==> config.mk <==
export PLATFORM = ihp-sg13g2
export DESIGN_NAME = ex_muldiv
export DESIGN_NICKNAME = d
export VERILOG_FILES = /design/src/rtl/ex_muldiv.sv
export SDC_FILE = /design/constraint.sdc
export NUM_CORES = 1
export LEC_CHECK = 0
export BUFFER_PORTS_ARGS = -buffer_cell sg13g2_buf_2
export CAP_MARGIN = 10
export CELL_PAD_IN_SITES_DETAIL_PLACEMENT = 1
export CELL_PAD_IN_SITES_GLOBAL_PLACEMENT = 2
export CORE_UTILIZATION = 38
export DETAILED_ROUTE_END_ITERATION = 7
export MAX_ROUTING_LAYER = Metal4
export PLACE_DENSITY = 0.94
export SYNTH_ARGS = -nofsm -noshare
export SYNTH_HDL_FRONTEND = slang
export SYNTH_SLANG_ARGS = --single-unit
==> constraint.sdc <==
create_clock -name i_clk -period 5 [get_ports i_clk]
set_clock_uncertainty 0.05 [all_clocks]
set_input_delay 0 -clock i_clk [delete_from_list [all_inputs] [get_ports i_clk]]
set_output_delay 0 -clock i_clk [all_outputs]
set_load 0.01 [all_outputs]
==> src/rtl/ex_muldiv.sv <==
// ---------------------------------------------------------------------------
// ex_muldiv -- iterative RV32M multiply/divide execution unit
//
// Sits behind the decode stage. An OP-opcode instruction with funct7 =
// 0000001 is accepted while the unit is idle. Its operands are sampled once
// at acceptance. The result is produced after a fixed iterative computation
// of one bit per cycle. The pipeline is held through o_busy while the unit
// computes. A jump flush abandons the operation without write-back.
//
// Build option:
//   MULDIV_DIV_EN  defined   : all eight funct3 encodings are executed.
//                  undefined : only MUL/MULH/MULHSU/MULHU are executed.
//                              funct3[2]=1 instructions are ignored, and the
//                              divider datapath is not built.
//
// Ports:
//   i_clk           core clock, rising edge
//   i_rst           asynchronous active-high reset
//   i_inst          instruction word (opcode [6:0], funct3 [14:12], funct7 [31:25])
//   i_op1 / i_op2   rs1 / rs2 values, sampled only at acceptance
//   i_reg_wr_addr   destination register, latched at acceptance
//   i_ex_jump_flag  flush request, aborts an in-flight operation
//   o_busy          pipeline hold request
//   o_valid         one-cycle result strobe
//   o_result        write-back data, meaningful while o_valid = 1
//   o_reg_we        register write enable (same as o_valid)
//   o_reg_wr_addr   latched destination register
// ---------------------------------------------------------------------------
module ex_muldiv (
  input  logic        i_clk,
  input  logic        i_rst,
  input  logic [31:0] i_inst,
  input  logic [31:0] i_op1,
  input  logic [31:0] i_op2,
  input  logic [5:0]  i_reg_wr_addr,
  input  logic        i_ex_jump_flag,
  output logic        o_busy,
  output logic        o_valid,
  output logic [31:0] o_result,
  output logic        o_reg_we,
  output logic [5:0]  o_reg_wr_addr
);

  localparam logic [6:0] OPC_OP    = 7'b0110011;
  localparam logic [6:0] F7_MULDIV = 7'b0000001;
  localparam logic [2:0] F3_MUL    = 3'b000;
  localparam logic [2:0] F3_MULH   = 3'b001;
  localparam logic [2:0] F3_MULHSU = 3'b010;
  localparam logic [2:0] F3_MULHU  = 3'b011;
`ifdef MULDIV_DIV_EN
  localparam logic [2:0] F3_DIV    = 3'b100;
  localparam logic [2:0] F3_DIVU   = 3'b101;
  localparam logic [2:0] F3_REM    = 3'b110;
  localparam logic [2:0] F3_REMU   = 3'b111;
`endif
  localparam logic [4:0] CNT_LAST  = 5'd31;

  typedef enum logic [1:0] {
    S_IDLE = 2'd0,
    S_CALC = 2'd1,
    S_DONE = 2'd2
  } state_t;

  function automatic logic [31:0] f_neg32(input logic [31:0] v);
    f_neg32 = ~v + 32'd1;
  endfunction

  function automatic logic [63:0] f_neg64(input logic [63:0] v);
    f_neg64 = ~v + 64'd1;
  endfunction

  // 0x80000000 maps onto itself, which is the correct unsigned magnitude 2^31.
  function automatic logic [31:0] f_abs32(input logic [31:0] v);
    if (v[31]) begin
      f_abs32 = f_neg32(v);
    end else begin
      f_abs32 = v;
    end
  endfunction

  state_t      r_state;
  state_t      w_state_nxt;
  logic [2:0]  r_funct3;
  logic        r_sign;
  logic [4:0]  r_cnt;
  // Multiply: [63:32] running partial product, [31:0] multiplier shifting out.
  // Divide:   [31:0] dividend shifting out / quotient shifting in.
  logic [63:0] r_acc;
  // Multiplicand or divisor magnitude.
  logic [31:0] r_mcand;
  logic [31:0] r_result;
  logic [5:0]  r_reg_wr_addr;

  logic [2:0]  w_funct3;
  logic        w_is_muldiv;
  logic        w_start;
  logic [31:0] w_op_a;
  logic [31:0] w_op_b;
  logic        w_op_sign;
  logic        w_special;
  logic [31:0] w_special_result;
  logic [32:0] w_mul_sum;
  logic [63:0] w_mul_acc;
  logic [63:0] w_acc_step;
  logic [63:0] w_prod;
  logic [31:0] w_final_result;
  logic        w_unused;

`ifdef MULDIV_DIV_EN
  logic [32:0] r_rem;
  logic [32:0] w_div_shift;
  logic [32:0] w_div_trial;
  logic [32:0] w_div_rem_nxt;
  logic [31:0] w_div_quot_nxt;
`endif

  assign w_funct3    = i_inst[14:12];
  assign w_is_muldiv = (i_inst[6:0] == OPC_OP) && (i_inst[31:25] == F7_MULDIV);

  // Acceptance is also blocked while reset is held, so o_busy reads 0 in reset.
`ifdef MULDIV_DIV_EN
  assign w_start = w_is_muldiv && (r_state == S_IDLE) && !i_ex_jump_flag && !i_rst;
`else
  assign w_start = w_is_muldiv && (w_funct3[2] == 1'b0) && (r_state == S_IDLE) &&
                   !i_ex_jump_flag && !i_rst;
`endif

  assign o_busy        = w_start || (r_state == S_CALC);
  // A flush arriving in the DONE cycle suppresses the write-back as well.
  assign o_valid       = (r_state == S_DONE) && !i_ex_jump_flag;
  assign o_reg_we      = o_valid;
  assign o_result      = r_result;
  assign o_reg_wr_addr = r_reg_wr_addr;

  // Operand conditioning at acceptance: signed operands become magnitudes and
  // the sign of the final result is recorded.
  always_comb begin
    w_op_a    = i_op1;
    w_op_b    = i_op2;
    w_op_sign = 1'b0;
    case (w_funct3)
      F3_MULH: begin
        w_op_a    = f_abs32(i_op1);
        w_op_b    = f_abs32(i_op2);
        w_op_sign = i_op1[31] ^ i_op2[31];
      end
      F3_MULHSU: begin
        w_op_a    = f_abs32(i_op1);
        w_op_b    = i_op2;
        w_op_sign = i_op1[31];
      end
`ifdef MULDIV_DIV_EN
      F3_DIV: begin
        w_op_a    = f_abs32(i_op1);
        w_op_b    = f_abs32(i_op2);
        w_op_sign = i_op1[31] ^ i_op2[31];
      end
      F3_REM: begin
        w_op_a    = f_abs32(i_op1);
        w_op_b    = f_abs32(i_op2);
        w_op_sign = i_op1[31];
      end
`endif
      // MUL's low word is sign-agnostic, so it shares the unsigned path.
      default: begin
        w_op_a    = i_op1;
        w_op_b    = i_op2;
        w_op_sign = 1'b0;
      end
    endcase
  end

`ifdef MULDIV_DIV_EN
  // Division special cases resolved at acceptance without iterating.
  always_comb begin
    w_special        = 1'b0;
    w_special_result = 32'd0;
    if (w_funct3[2] == 1'b1) begin
      if (i_op2 == 32'd0) begin
        w_special = 1'b1;
        if (w_funct3[1] == 1'b1) begin
          w_special_result = i_op1;
        end else begin
          w_special_result = 32'hFFFF_FFFF;
        end
      end else if ((w_funct3[0] == 1'b0) && (i_op1 == 32'h8000_0000) &&
                   (i_op2 == 32'hFFFF_FFFF)) begin
        w_special = 1'b1;
        if (w_funct3[1] == 1'b1) begin
          w_special_result = 32'd0;
        end else begin
          w_special_result = 32'h8000_0000;
        end
      end else begin
        w_special        = 1'b0;
        w_special_result = 32'd0;
      end
    end else begin
      w_special        = 1'b0;
      w_special_result = 32'd0;
    end
  end

  // One restoring-division step: shift in the next dividend bit, try the subtract.
  always_comb begin
    w_div_shift = {r_rem[31:0], r_acc[31]};
    w_div_trial = w_div_shift - {1'b0, r_mcand};
    if (w_div_trial[32] == 1'b0) begin
      w_div_rem_nxt  = w_div_trial;
      w_div_quot_nxt = {r_acc[30:0], 1'b1};
    end else begin
      w_div_rem_nxt  = w_div_shift;
      w_div_quot_nxt = {r_acc[30:0], 1'b0};
    end
  end

  assign w_unused = &{1'b0, i_inst[24:15], i_inst[11:7], r_rem[32], w_div_rem_nxt[32]};
`else
  assign w_special        = 1'b0;
  assign w_special_result = 32'd0;
  assign w_unused         = &{1'b0, i_inst[24:15], i_inst[11:7]};
`endif

  // One shift-add multiply step: conditionally add the multiplicand to the high
  // half, then shift the whole accumulator right, keeping the carry.
  always_comb begin
    if (r_acc[0] == 1'b1) begin
      w_mul_sum = {1'b0, r_acc[63:32]} + {1'b0, r_mcand};
    end else begin
      w_mul_sum = {1'b0, r_acc[63:32]};
    end
    w_mul_acc = {w_mul_sum, r_acc[31:1]};
  end

  // Accumulator value after the current iteration, for whichever unit is active.
  always_comb begin
`ifdef MULDIV_DIV_EN
    if (r_funct3[2] == 1'b1) begin
      w_acc_step = {r_acc[63:32], w_div_quot_nxt};
    end else begin
      w_acc_step = w_mul_acc;
    end
`else
    w_acc_step = w_mul_acc;
`endif
  end

  // Result selection and sign restoration on the final iteration.
  always_comb begin
    if (r_sign == 1'b1) begin
      w_prod = f_neg64(w_acc_step);
    end else begin
      w_prod = w_acc_step;
    end
    case (r_funct3)
      F3_MUL:                       w_final_result = w_prod[31:0];
      F3_MULH, F3_MULHSU, F3_MULHU: w_final_result = w_prod[63:32];
`ifdef MULDIV_DIV_EN
      F3_DIV, F3_DIVU: begin
        if (r_sign == 1'b1) begin
          w_final_result = f_neg32(w_acc_step[31:0]);
        end else begin
          w_final_result = w_acc_step[31:0];
        end
      end
      F3_REM, F3_REMU: begin
        if (r_sign == 1'b1) begin
          w_final_result = f_neg32(w_div_rem_nxt[31:0]);
        end else begin
          w_final_result = w_div_rem_nxt[31:0];
        end
      end
`endif
      default: w_final_result = 32'd0;
    endcase
  end

  // Next-state logic.
  always_comb begin
    w_state_nxt = r_state;
    case (r_state)
      S_IDLE: begin
        if (w_start) begin
          if (w_special) begin
            w_state_nxt = S_DONE;
          end else begin
            w_state_nxt = S_CALC;
          end
        end else begin
          w_state_nxt = S_IDLE;
        end
      end
      S_CALC: begin
        if (i_ex_jump_flag) begin
          w_state_nxt = S_IDLE;
        end else if (r_cnt == CNT_LAST) begin
          w_state_nxt = S_DONE;
        end else begin
          w_state_nxt = S_CALC;
        end
      end
      S_DONE:  w_state_nxt = S_IDLE;
      default: w_state_nxt = S_IDLE;
    endcase
  end

  // State register.
  always_ff @(posedge i_clk or posedge i_rst) begin
    if (i_rst) begin
      r_state <= S_IDLE;
    end else begin
      r_state <= w_state_nxt;
    end
  end

  // Operand capture at acceptance and per-cycle iteration of the datapath.
  always_ff @(posedge i_clk or posedge i_rst) begin
    if (i_rst) begin
      r_funct3      <= 3'd0;
      r_sign        <= 1'b0;
      r_cnt         <= 5'd0;
      r_acc         <= 64'd0;
      r_mcand       <= 32'd0;
      r_result      <= 32'd0;
      r_reg_wr_addr <= 6'd0;
    end else begin
      case (r_state)
        S_IDLE: begin
          if (w_start) begin
            r_funct3      <= w_funct3;
            r_reg_wr_addr <= i_reg_wr_addr;
            r_sign        <= w_op_sign;
            r_cnt         <= 5'd0;
            r_acc         <= {32'd0, w_op_a};
            r_mcand       <= w_op_b;
            if (w_special) begin
              r_result <= w_special_result;
            end
          end
        end
        S_CALC: begin
          if (!i_ex_jump_flag) begin
            r_acc <= w_acc_step;
            r_cnt <= r_cnt + 5'd1;
            if (r_cnt == CNT_LAST) begin
              r_result <= w_final_result;
            end
          end
        end
        default: begin
        end
      endcase
    end
  end

`ifdef MULDIV_DIV_EN
  // Partial remainder of the restoring divider.
  always_ff @(posedge i_clk or posedge i_rst) begin
    if (i_rst) begin
      r_rem <= 33'd0;
    end else if ((r_state == S_IDLE) && w_start) begin
      r_rem <= 33'd0;
    end else if ((r_state == S_CALC) && !i_ex_jump_flag && (r_funct3[2] == 1'b1)) begin
      r_rem <= w_div_rem_nxt;
    end
  end
`endif

endmodule

; After elaboration in Yosys (flattened, before gate mapping)
; Cells that the tools add are included.
; Widths: inputs -> output; s select.
[op_classes]
n_reduce_logical = 17
add_sub_neg = 5
bitwise_logic = 6
eq_ne = 12
mux = 18
[op_table]
columns = operator, count
row1 = $mux 64, 3
row2 = $mux 32, 4
row3 = $pmux 64 s2, 1
row4 = $add 32x1->32 const B, 2
row5 = $add 64x1->64 const B, 1
row6 = $not 32->32, 2
row7 = $not 64->64, 1
row8 = $pmux 32 s2, 1
row9 = $add 32x32->33, 1
row10 = $mux 33, 1
row11 = $mux 5, 2
row12 = $pmux 5 s2, 1
row13 = $eq 3x2->1 const B, 3
row14 = $eq 7x1->1 const B, 1
row15 = $eq 7x6->1 const B, 1
row16 = $eq 3x1->1 const B, 2
row17 = $logic_and 1x1->1, 6
row18 = $reduce_and 3->1, 2
row19 = $add 5x1->5 const B, 1
row20 = $eq 5x5->1 const B, 1
row21 = $mux 2, 2
row22 = $ne 2x2->1 const B, 2
row23 = $pmux 2 s2, 1
row24 = $logic_not 3->1, 1
row25 = 13 further kinds, 15
[totals]
ff_bits = 145
in_bits = 105
out_inout_bits = 41

; Logic depth before layout (Yosys ltp)
; Gate-level depths: netlist of run 1.
[logic_depth]
ltp_word = 8
depth_mapped = 25
mapped_depth_nobuf = 16

; Least setup slack after synthesis of run 1
; No wires, ideal clock.
[synth_path]
kind = register to register
from = reg r_acc[4]
to = reg r_result[31] (netlist: o_result[31])
arrival_time_ns = 3.264
setup_slack_ns = 1.557
path_stages_with_launch = 26
period_less_slack_ns = 3.443
path_cell_list = dfrbpq_1 > buf_4 > or4_1 > buf_4 > or4_1 > buf_4 > or3_1 > buf_4 > nor4_2 > and4_1 > buf_8 > and4_1 > buf_2 > nand3_1 > nor4_2 > nand4_1 > buf_4 > nor4_2 > nand4_1 > buf_4 > nor3_2 > nand4_1 > buf_4 > o21ai_1 > nand4_1 > o21ai_1
[synth_between]
elab_chain_len = 4
[synth_rtl]
columns = element, line
row1 = start: declaration, 88  ; logic [63:0] r_acc;
row2 = start signal: assignment, 334  ; r_acc <= {32'd0, w_op_a};
row3 = start signal: assignment, 343  ; r_acc <= w_acc_step;
row4 = $not 64->64, 69  ; f_neg64 = ~v + 64'd1;
row5 = $add 64x1->64, 69
row6 = $mux 64, 250  ; if (r_sign == 1'b1) begin
row7 = $pmux 32 s2, 255  ; case (r_funct3)
row8 = end signal: assignment, 337  ; r_result <= w_special_result;
row9 = end signal: assignment, 346  ; r_result <= w_final_result;
row10 = end: declaration, 91  ; logic [31:0] r_result;
; Every way passes these cells.
; A chain may end at the register's enable or synchronous reset.

; Final worst setup path of run 1
[layout_path]
from = reg r_acc[3]
to = reg r_result[31] (netlist: o_result[31])
; Same word-level chain as after synthesis.

==> results of run 1 <==
## flip-flops by register name (all words and copies together) (netlist names)
name           flops
r_mcand           32
r_acc             64
o_reg_wr_addr      6
r_funct3           3
r_state            2
o_result          32
r_cnt              5
r_sign             1
## cell usage in the layout, fill, tap and decap left out, types with 13 or more instances in the layout
master         count
nand3_1           51
nor3_1            45
buf_1            141
a22oi_1           44
and4_1            13
dfrbpq_1         145
buf_16            16
nand2_1          177
mux2_1            23
a21oi_1          137
nand4_1           29
nor2_1           203
nand2b_1          26
buf_2            130
a21o_1            25
or2_1             32
xnor2_1          104
dlygate4sd3_1    102
xor2_1            50
o21ai_1          141
a221oi_1          25
and3_1            13
nor4_1            33
buf_8             33
inv_1             75
and2_1            41
nor2b_1           18
## path summary, 6_finish.rpt
check                              from      endpoint  slack (ns)  depth (start not counted)
min reg2reg                o_result[29]  o_result[29]        0.25                          2
max reg2reg                    r_acc[3]  o_result[31]        0.85                         16
max in group asynchronous         i_rst    r_mcand[7]        3.26                          8
min                          i_inst[25]   r_mcand[26]        0.06                          5
min in group asynchronous         i_rst    r_state[0]        0.32                          3
max                            r_acc[3]  o_result[31]        0.85                         16
## logic make-up after synthesis
| kind of cell | share of synthesized area (%) |
|---|---|
| muxes | 1.91 |
| AOI/OAI and AO/OA | 16.8 |
| DFF | 32.4 |
| xor gates and xnor gates | 10.2 |
| buffers and inverters | 9.55 |
| and+or+nand+nor | 29.1 |
## timing repair
item / 4_1_cts / 5_1_grt
setup endpoints to repair: 0 / 0
setup buffers: 0 / 0
hold endpoints to repair: 87 / 1
hold buffers: 101 / 1
## per-stage QoR
stage | worst slack [ns] | power (mW) | util, % | cell area (µm²) | hold slack, ns
global route | 0.508 | 3.22 | 44.9 | 25600 | 0.0321
CTS | 0.822 | 3.15 | 44.8 | 25600 | 0.00790
global placement | 1.02 | 1.69 | 39.2 | 22300 | 0.139
detailed placement | 0.877 | 1.69 | 39.2 | 22300 | 0.146
finish | 0.846 | 3.14 | 44.9 | 25600 | 0.0569
floorplan | 1.56 | 1.65 | - | 21900 | 0.0792
## power by group through the flow
stage	clock network (mW)	logic, mW	registers [mW]
finish	1.41	0.169	1.56
global route	1.48	0.183	1.56
CTS	1.42	0.167	1.56
detailed placement	0	0.114	1.58
global placement	0	0.111	1.58
floorplan	0	0.0623	1.58
## tightest hold or removal path, delay by kind of cell
kind	cells	cell delay (ns)
buffers and inverters	2	0.23
AND/OR/NAND/NOR	2	0.09
AO/OA/AOI/OAI	1	0.09
## cell type report
| cell class | instances | area share [%] |
|---|---|---|
| clock buffer | 49 | 5.88 |
| clock inverter | 15 | 0.319 |
| inverter | 60 | 1.28 |
| multi-input combinational | 1274 | 49.6 |
| sequential | 145 | 27.8 |
| timing repair buffer | 373 | 15.1 |
## metal layers
layer	up-vias	share of wire (%)
Metal1	6248	-
Metal2	5793	60
Metal3	270	36
Metal4	0	3.7
Metal5	-	0
==> results.json, run 1 <==
{
  "status": "complete, but fails checks",
  "violations": "fanout limit",
  "ys_warn_count": 1,
  "cp_slowest_cell": "nand4_1",
  "die_y_um": 275,
  "end_kind": "flop",
  "postRouteAntennaNets": 0,
  "clk_path_buf_depth": 3,
  "final_cells": 1916,
  "swShare_pct": 16.7,
  "die_width_um": 275,
  "place.gp.congestion": 0.610,
  "setup_viol": 0,
  "cts_buffers": 49,
  "grt_pass1_vias": 12700,
  "wl_metal2_mm": 32.9,
  "clock-sinks": 145,
  "dp_hpwl_mm": 41.3,
  "cp.arrival_ns": 4.35,
  "seq_area_frac_synth_pct": 32.4,
  "p_sw_mw": 0.526,
  "setup_tns_ns": 0,
  "final_layout_size_suffix_gt1_share_pct": 9.86,
  "drc": 0,
  "fmax_mhz": 241,
  "grt_max_degree": 17,
  "synth_commonest_cells": "buf_1, nor2_1, nand2_1",
  "start_kind": "flop",
  "ys_ff_latch": 145,
  "yosysMostFrequentCell": "buf_1",
  "grt_first_pass_wirelength_mm": 86.5,
  "nets": 2008,
  "rsz0062_at_grt": "false",
  "drt-total-wl_mm": 54.5,
  "rows": 63,
  "p_leak_nw": 1910,
  "dp.cells": 1750,
  "fillers": 4163,
  "vias_per_cell": 6.43,
  "slew_headroom_pct": 80.0,
  "crit_type": "reg2reg",
  "hp-class": "in2reg",
  "finalHoldViolCount": 0,
  "wire_per_inst_um": 28.4,
  "max_cap_violations": 0,
  "ff_latch_area_um2": 7100,
  "post_cts_resized": 0,
  "grtUsagemetal4_pct": 0.442,
  "fin_crit_ns": 4.15,
  "taps": 0,
  "postSynthAreaPerCell_um2": 12.8,
  "grtUsagemetal3_pct": 11.8,
  "crit_fanout": 6,
  "path_clk_slew_ns": 0.03,
  "drv_fanout": 1,
  "cellPowerDensity_nw_per_um2": 123,
  "p_int_mw": 2.61,
  "antenna_found_initial": 0,
  "dr_wl_metal3_mm": 19.6,
  "busiest_layer": "Metal2",
  "die_area_um2": 75600,
  "core_um2": 57000,
  "overflow": 0,
  "ys_types": 31,
  "cts_tree": "built",
  "yosysTopAreaCell": "dfrbpq_1",
  "syn_area_um2": 21900,
  "drt_pass1_iterations": 5,
  "tightest_slew_ns": 0.500,
  "clk_latency_ns": 0.38,
  "grtUsagemetal2_pct": 26.7,
  "cp_cell_sequence": "or4_1 -> or4_1 -> or3_1 -> nor4_2 -> and4_1 -> and4_1 -> nand3_1 -> nor4_2 -> nand4_1 -> nor4_2 -> nand4_1 -> nor3_2 -> nand4_1 -> o21ai_1 -> nand4_1 -> o21ai_1",
  "synth_area_leaders": "dfrbpq_1, xnor2_1, buf_1, nor2_1, nand2_1",
  "yosysTopAreaCellShare_pct": 32.4,
  "p_seq_share_pct": 49.7,
  "htree_num_levels": 5,
  "root_buffer": "buf_8",
  "max_stage_delay_ns": 0.30,
  "antenna_cells": 0,
  "p_comb_share_pct": 5.4,
  "synth_cells": 1707,
  "path_buf_inv": 0,
  "multi_input_area_um2": 12700,
  "area_growth_pct": 16.9,
  "initial_utilization_pct": 38.4,
  "vias": 12300,
  "clkPwrFrac_pct": 44.9,
  "wl_metal4_mm": 1.99,
  "synth_flop_cell": "dfrbpq_1",
  "min_period_over_period_pct": 83.1,
  "syn_nets": 1812,
  "drt_iter0_markers": 709,
  "crit_required_ns": 5.20,
  "cp_top_family": "simple AND/OR/NAND/NOR gates",
  "grt_usage_pct": 12.9,
  "portBuffers": 130,
  "ios": 146,
  "slew_viol_final": 0,
  "ir_worst_vdd_v": 0.00302,
  "cpMostUsedCell": "nand4_1"
}
Note: power is estimated with default switching activity, not from simulation.
==> run 2, diff against run 1 <==
--- a/config.mk
+++ b/config.mk
@@ -5,14 +5,15 @@
 export SDC_FILE = /design/constraint.sdc
 export NUM_CORES = 1
 export LEC_CHECK = 0
+export ABC_AREA = 1
 export BUFFER_PORTS_ARGS = -buffer_cell sg13g2_buf_2
 export CAP_MARGIN = 10
 export CELL_PAD_IN_SITES_DETAIL_PLACEMENT = 1
 export CELL_PAD_IN_SITES_GLOBAL_PLACEMENT = 2
-export CORE_UTILIZATION = 38
+export CORE_UTILIZATION = 36
 export DETAILED_ROUTE_END_ITERATION = 7
 export MAX_ROUTING_LAYER = Metal4
-export PLACE_DENSITY = 0.94
+export PLACE_DENSITY = 0.93
 export SYNTH_ARGS = -nofsm -noshare
 export SYNTH_HDL_FRONTEND = slang
 export SYNTH_SLANG_ARGS = --single-unit
==> constraint.sdc (replaced) <==
create_clock -name i_clk -period 4.3 [get_ports i_clk]
set_clock_uncertainty 0.05 [all_clocks]
set_input_delay 0 -clock i_clk [delete_from_list [all_inputs] [get_ports i_clk]]
set_output_delay 0 -clock i_clk [all_outputs]
set_load 0.01 [all_outputs]
==> run 2 against run 1 <==
  * The run still ends with fanout limit unresolved
  * Non-clock buffer count shrank 4
  * Sequential share of layout area increased by 2.2 points
  * Critical path type unchanged
  * Final cell count down 2.0%
  * Clock power increased by 16%
  * Highest routed layer unchanged
  * Die area decreased by 8.9%
==> results.json, run 2 <==
{
  "taps": 0,
  "ir_worst_vdd_v": 0.00441,
  "clk_path_buf_depth": 3,
  "rsz0062_at_grt": "true",
  "startpoint": "r_acc[1]",
  "post_dp_cell_area_um2": 20100,
  "cp.arrival_ns": 4.25,
  "clock-sinks": 145,
  "fin_crit_ns": 4.06,
  "grt_usage_pct": 12.7,
  "fillers": 3731,
  "postSynthAreaPerCell_um2": 12.4,
  "drv_fanout": 1,
  "yosysTopAreaCellShare_pct": 38.1,
  "grtUsagemetal2_pct": 24.1,
  "hp-class": "in2reg",
  "yosysTopAreaCell": "dfrbpq_1",
  "setup_viol": 0,
  "die_area_um2": 68900,
  "fmax_mhz": 246,
  "grtUsagemetal4_pct": 0,
  "syn_area_um2": 18600,
  "rows": 59,
  "yosysMostFrequentCell": "nand2_1",
  "min_period_over_period_pct": 94.5,
  "grt_max_degree": 17,
  "path_buf_inv": 2,
  "final_cells": 1878,
  "synth_cells": 1507,
  "ys_ff_latch": 145,
  "timing.rr.start": "r_acc[1]",
  "grt_first_pass_wirelength_mm": 75.7,
  "preCtsSetupSlack_ns": 0.157,
  "crit_fanout": 6,
  "drt_pass1_iterations": 4,
  "slew_headroom_pct": 61.6,
  "overflow": 0,
  "area_growth_pct": 27.1,
  "portBuffers": 130,
  "drt-total-wl_mm": 48.6,
  "postRouteAntennaNets": 0,
  "r2r-end": "o_result[29]",
  "finalHoldViolCount": 0,
  "cts_buffers": 49,
  "cp_top_family": "simple AND/OR/NAND/NOR gates",
  "status": "complete, but fails checks",
  "ff_latch_area_um2": 7100,
  "largest_reg_flops": 64,
  "grtUsagemetal3_pct": 13.7,
  "synth_commonest_cells": "nand2_1, o21ai_1, inv_1",
  "end_kind": "flop",
  "dp.cells": 1682,
  "crit_type": "reg2reg",
  "layout_commonest_cell": "nand2_1",
  "final_layout_size_suffix_gt1_share_pct": 11.8,
  "synth_area_leaders": "dfrbpq_1, nand2_1, o21ai_1, a21oi_1, nor2_1",
  "htree_num_levels": 5,
  "drc": 0,
  "top_register": "r_acc",
  "grt_pass1_vias": 11600,
  "postLayoutCoreUtil_pct": 46.8,
  "max_stage_delay_ns": 0.21,
  "ys_types": 36,
  "whs_ns": 0.00217,
  "die_y_um": 263,
  "root_buffer": "buf_8",
  "core_um2": 50600,
  "max_cap_violations": 0,
  "whs_endpoint": "r_mcand[8]",
  "holdPathStages": 5,
  "nets": 1970,
  "final_cell_mix": "nand2_1, o21ai_1, inv_1",
  "cts_tree": "built",
  "start_kind": "flop",
  "multi_input_area_um2": 10100,
  "synth_flop_cell": "dfrbpq_1",
  "antenna_found_initial": 0,
  "r2r_slack_ns": 0.24,
  "clk_latency_ns": 0.38,
  "die_width_um": 263,
  "setup_slack_ns": 0.239,
  "antenna_cells": 0,
  "path_clk_slew_ns": 0.03,
  "drt_iter0_markers": 519,
  "reg2regPathDepth": 36,
  "hold_start": "i_inst[5]",
  "vias": 11100,
  "vias_per_cell": 5.89,
  "p_leak_nw": 1630,
  "violations": "fanout limit",
  "crit_required_ns": 4.49,
  "tightest_slew_ns": 0.964,
  "busiest_layer": "Metal2",
  "cp_slowest_cell": "dfrbpq_1",
  "seq_area_frac_synth_pct": 38.1,
  "initial_utilization_pct": 36.8,
  "dp_hpwl_mm": 37.7,
  "slew_viol_final": 0,
  "fin_area_um2": 23700,
  "ys_warn_count": 1,
  "ios": 146,
  "cellPowerDensity_nw_per_um2": 158,
  "syn_nets": 1612,
  "place.gp.congestion": 0.689,
  "wire_per_inst_um": 25.9
}
run 2: stage by stage:
step / power, mW / setup TNS, ns
after floorplan: 1.97 / 0
after global placement: 2.04 / 0
after detailed placement: 2.05 / 0
after CTS: 3.74 / 0
after global routing: 3.84 / -0.477
final: 3.73 / 0
run 2: report_power, final:
part,switching (mW),internal (mW)
combinational,0.140,0.140
sequential,0.0187,1.80
clock,0.514,1.11
run 2: layout make-up:
class | instances | share of cell area (%)
clock inverter | 15 | 0.345
timing repair buffer | 369 | 16.6
clock buffer | 49 | 6.35
multi-input combinational | 1123 | 42.6
sequential | 145 | 30.0
inverter | 177 | 4.15
run 2: cell families (layout without fill, tap and decap cells):
| group | count (synthesis) | count (layout) | synth area share [%] |
|---|---|---|---|
| simple gates | 665 | 665 | 28.8 |
| xor+xnor | 70 | 70 | 5.45 |
| mux | 6 | 6 | 0.584 |
| buf+inv | 239 | 610 | 7.91 |
| compound gates | 382 | 382 | 19.1 |
| flops | 145 | 145 | 38.1 |
run 2: repair_timing:
item | in CTS | in global routing
resized for setup | 0 | 4
hold buffers | 108 | 0
setup buffers | 0 | 24
hold endpoints to repair | 83 | 0
setup endpoints to repair | 0 | 7
run 2: worst max path at each step:
| stage | cells after the start | end | slack [ns] |
|---|---|---|---|
| after CTS | 34 | o_result[29] | 0.1 |
| final | 36 | o_result[29] | 0.24 |
| after global placement | 35 | o_result[30] | 0.40 |
| after detailed placement | 35 | o_result[30] | 0.16 |
| after floorplan | 13 | r_acc[2] | 0.65 |
| after global routing | 36 | o_result[29] | -0.16 |
run 2: routing by layer:
metal / wire, µm / up-vias / share of wire (%)
Metal4: 798 / 0 / 1.6
Metal3: 19800 / 141 / 41
Metal5: 0 / - / 0
Metal2: 28000 / 5152 / 58
Metal1: - / 5762 / -
run 2: worst reg2reg max path, delay by kind of cell, from the launching register on:
kind	cells	stage delay, ns
AO/OA/AOI/OAI	2	0.28
flip-flops	1	0.21
XOR/XNOR	1	0.16
buffers and inverters	2	0.21
AND/OR/NAND/NOR	31	3.03
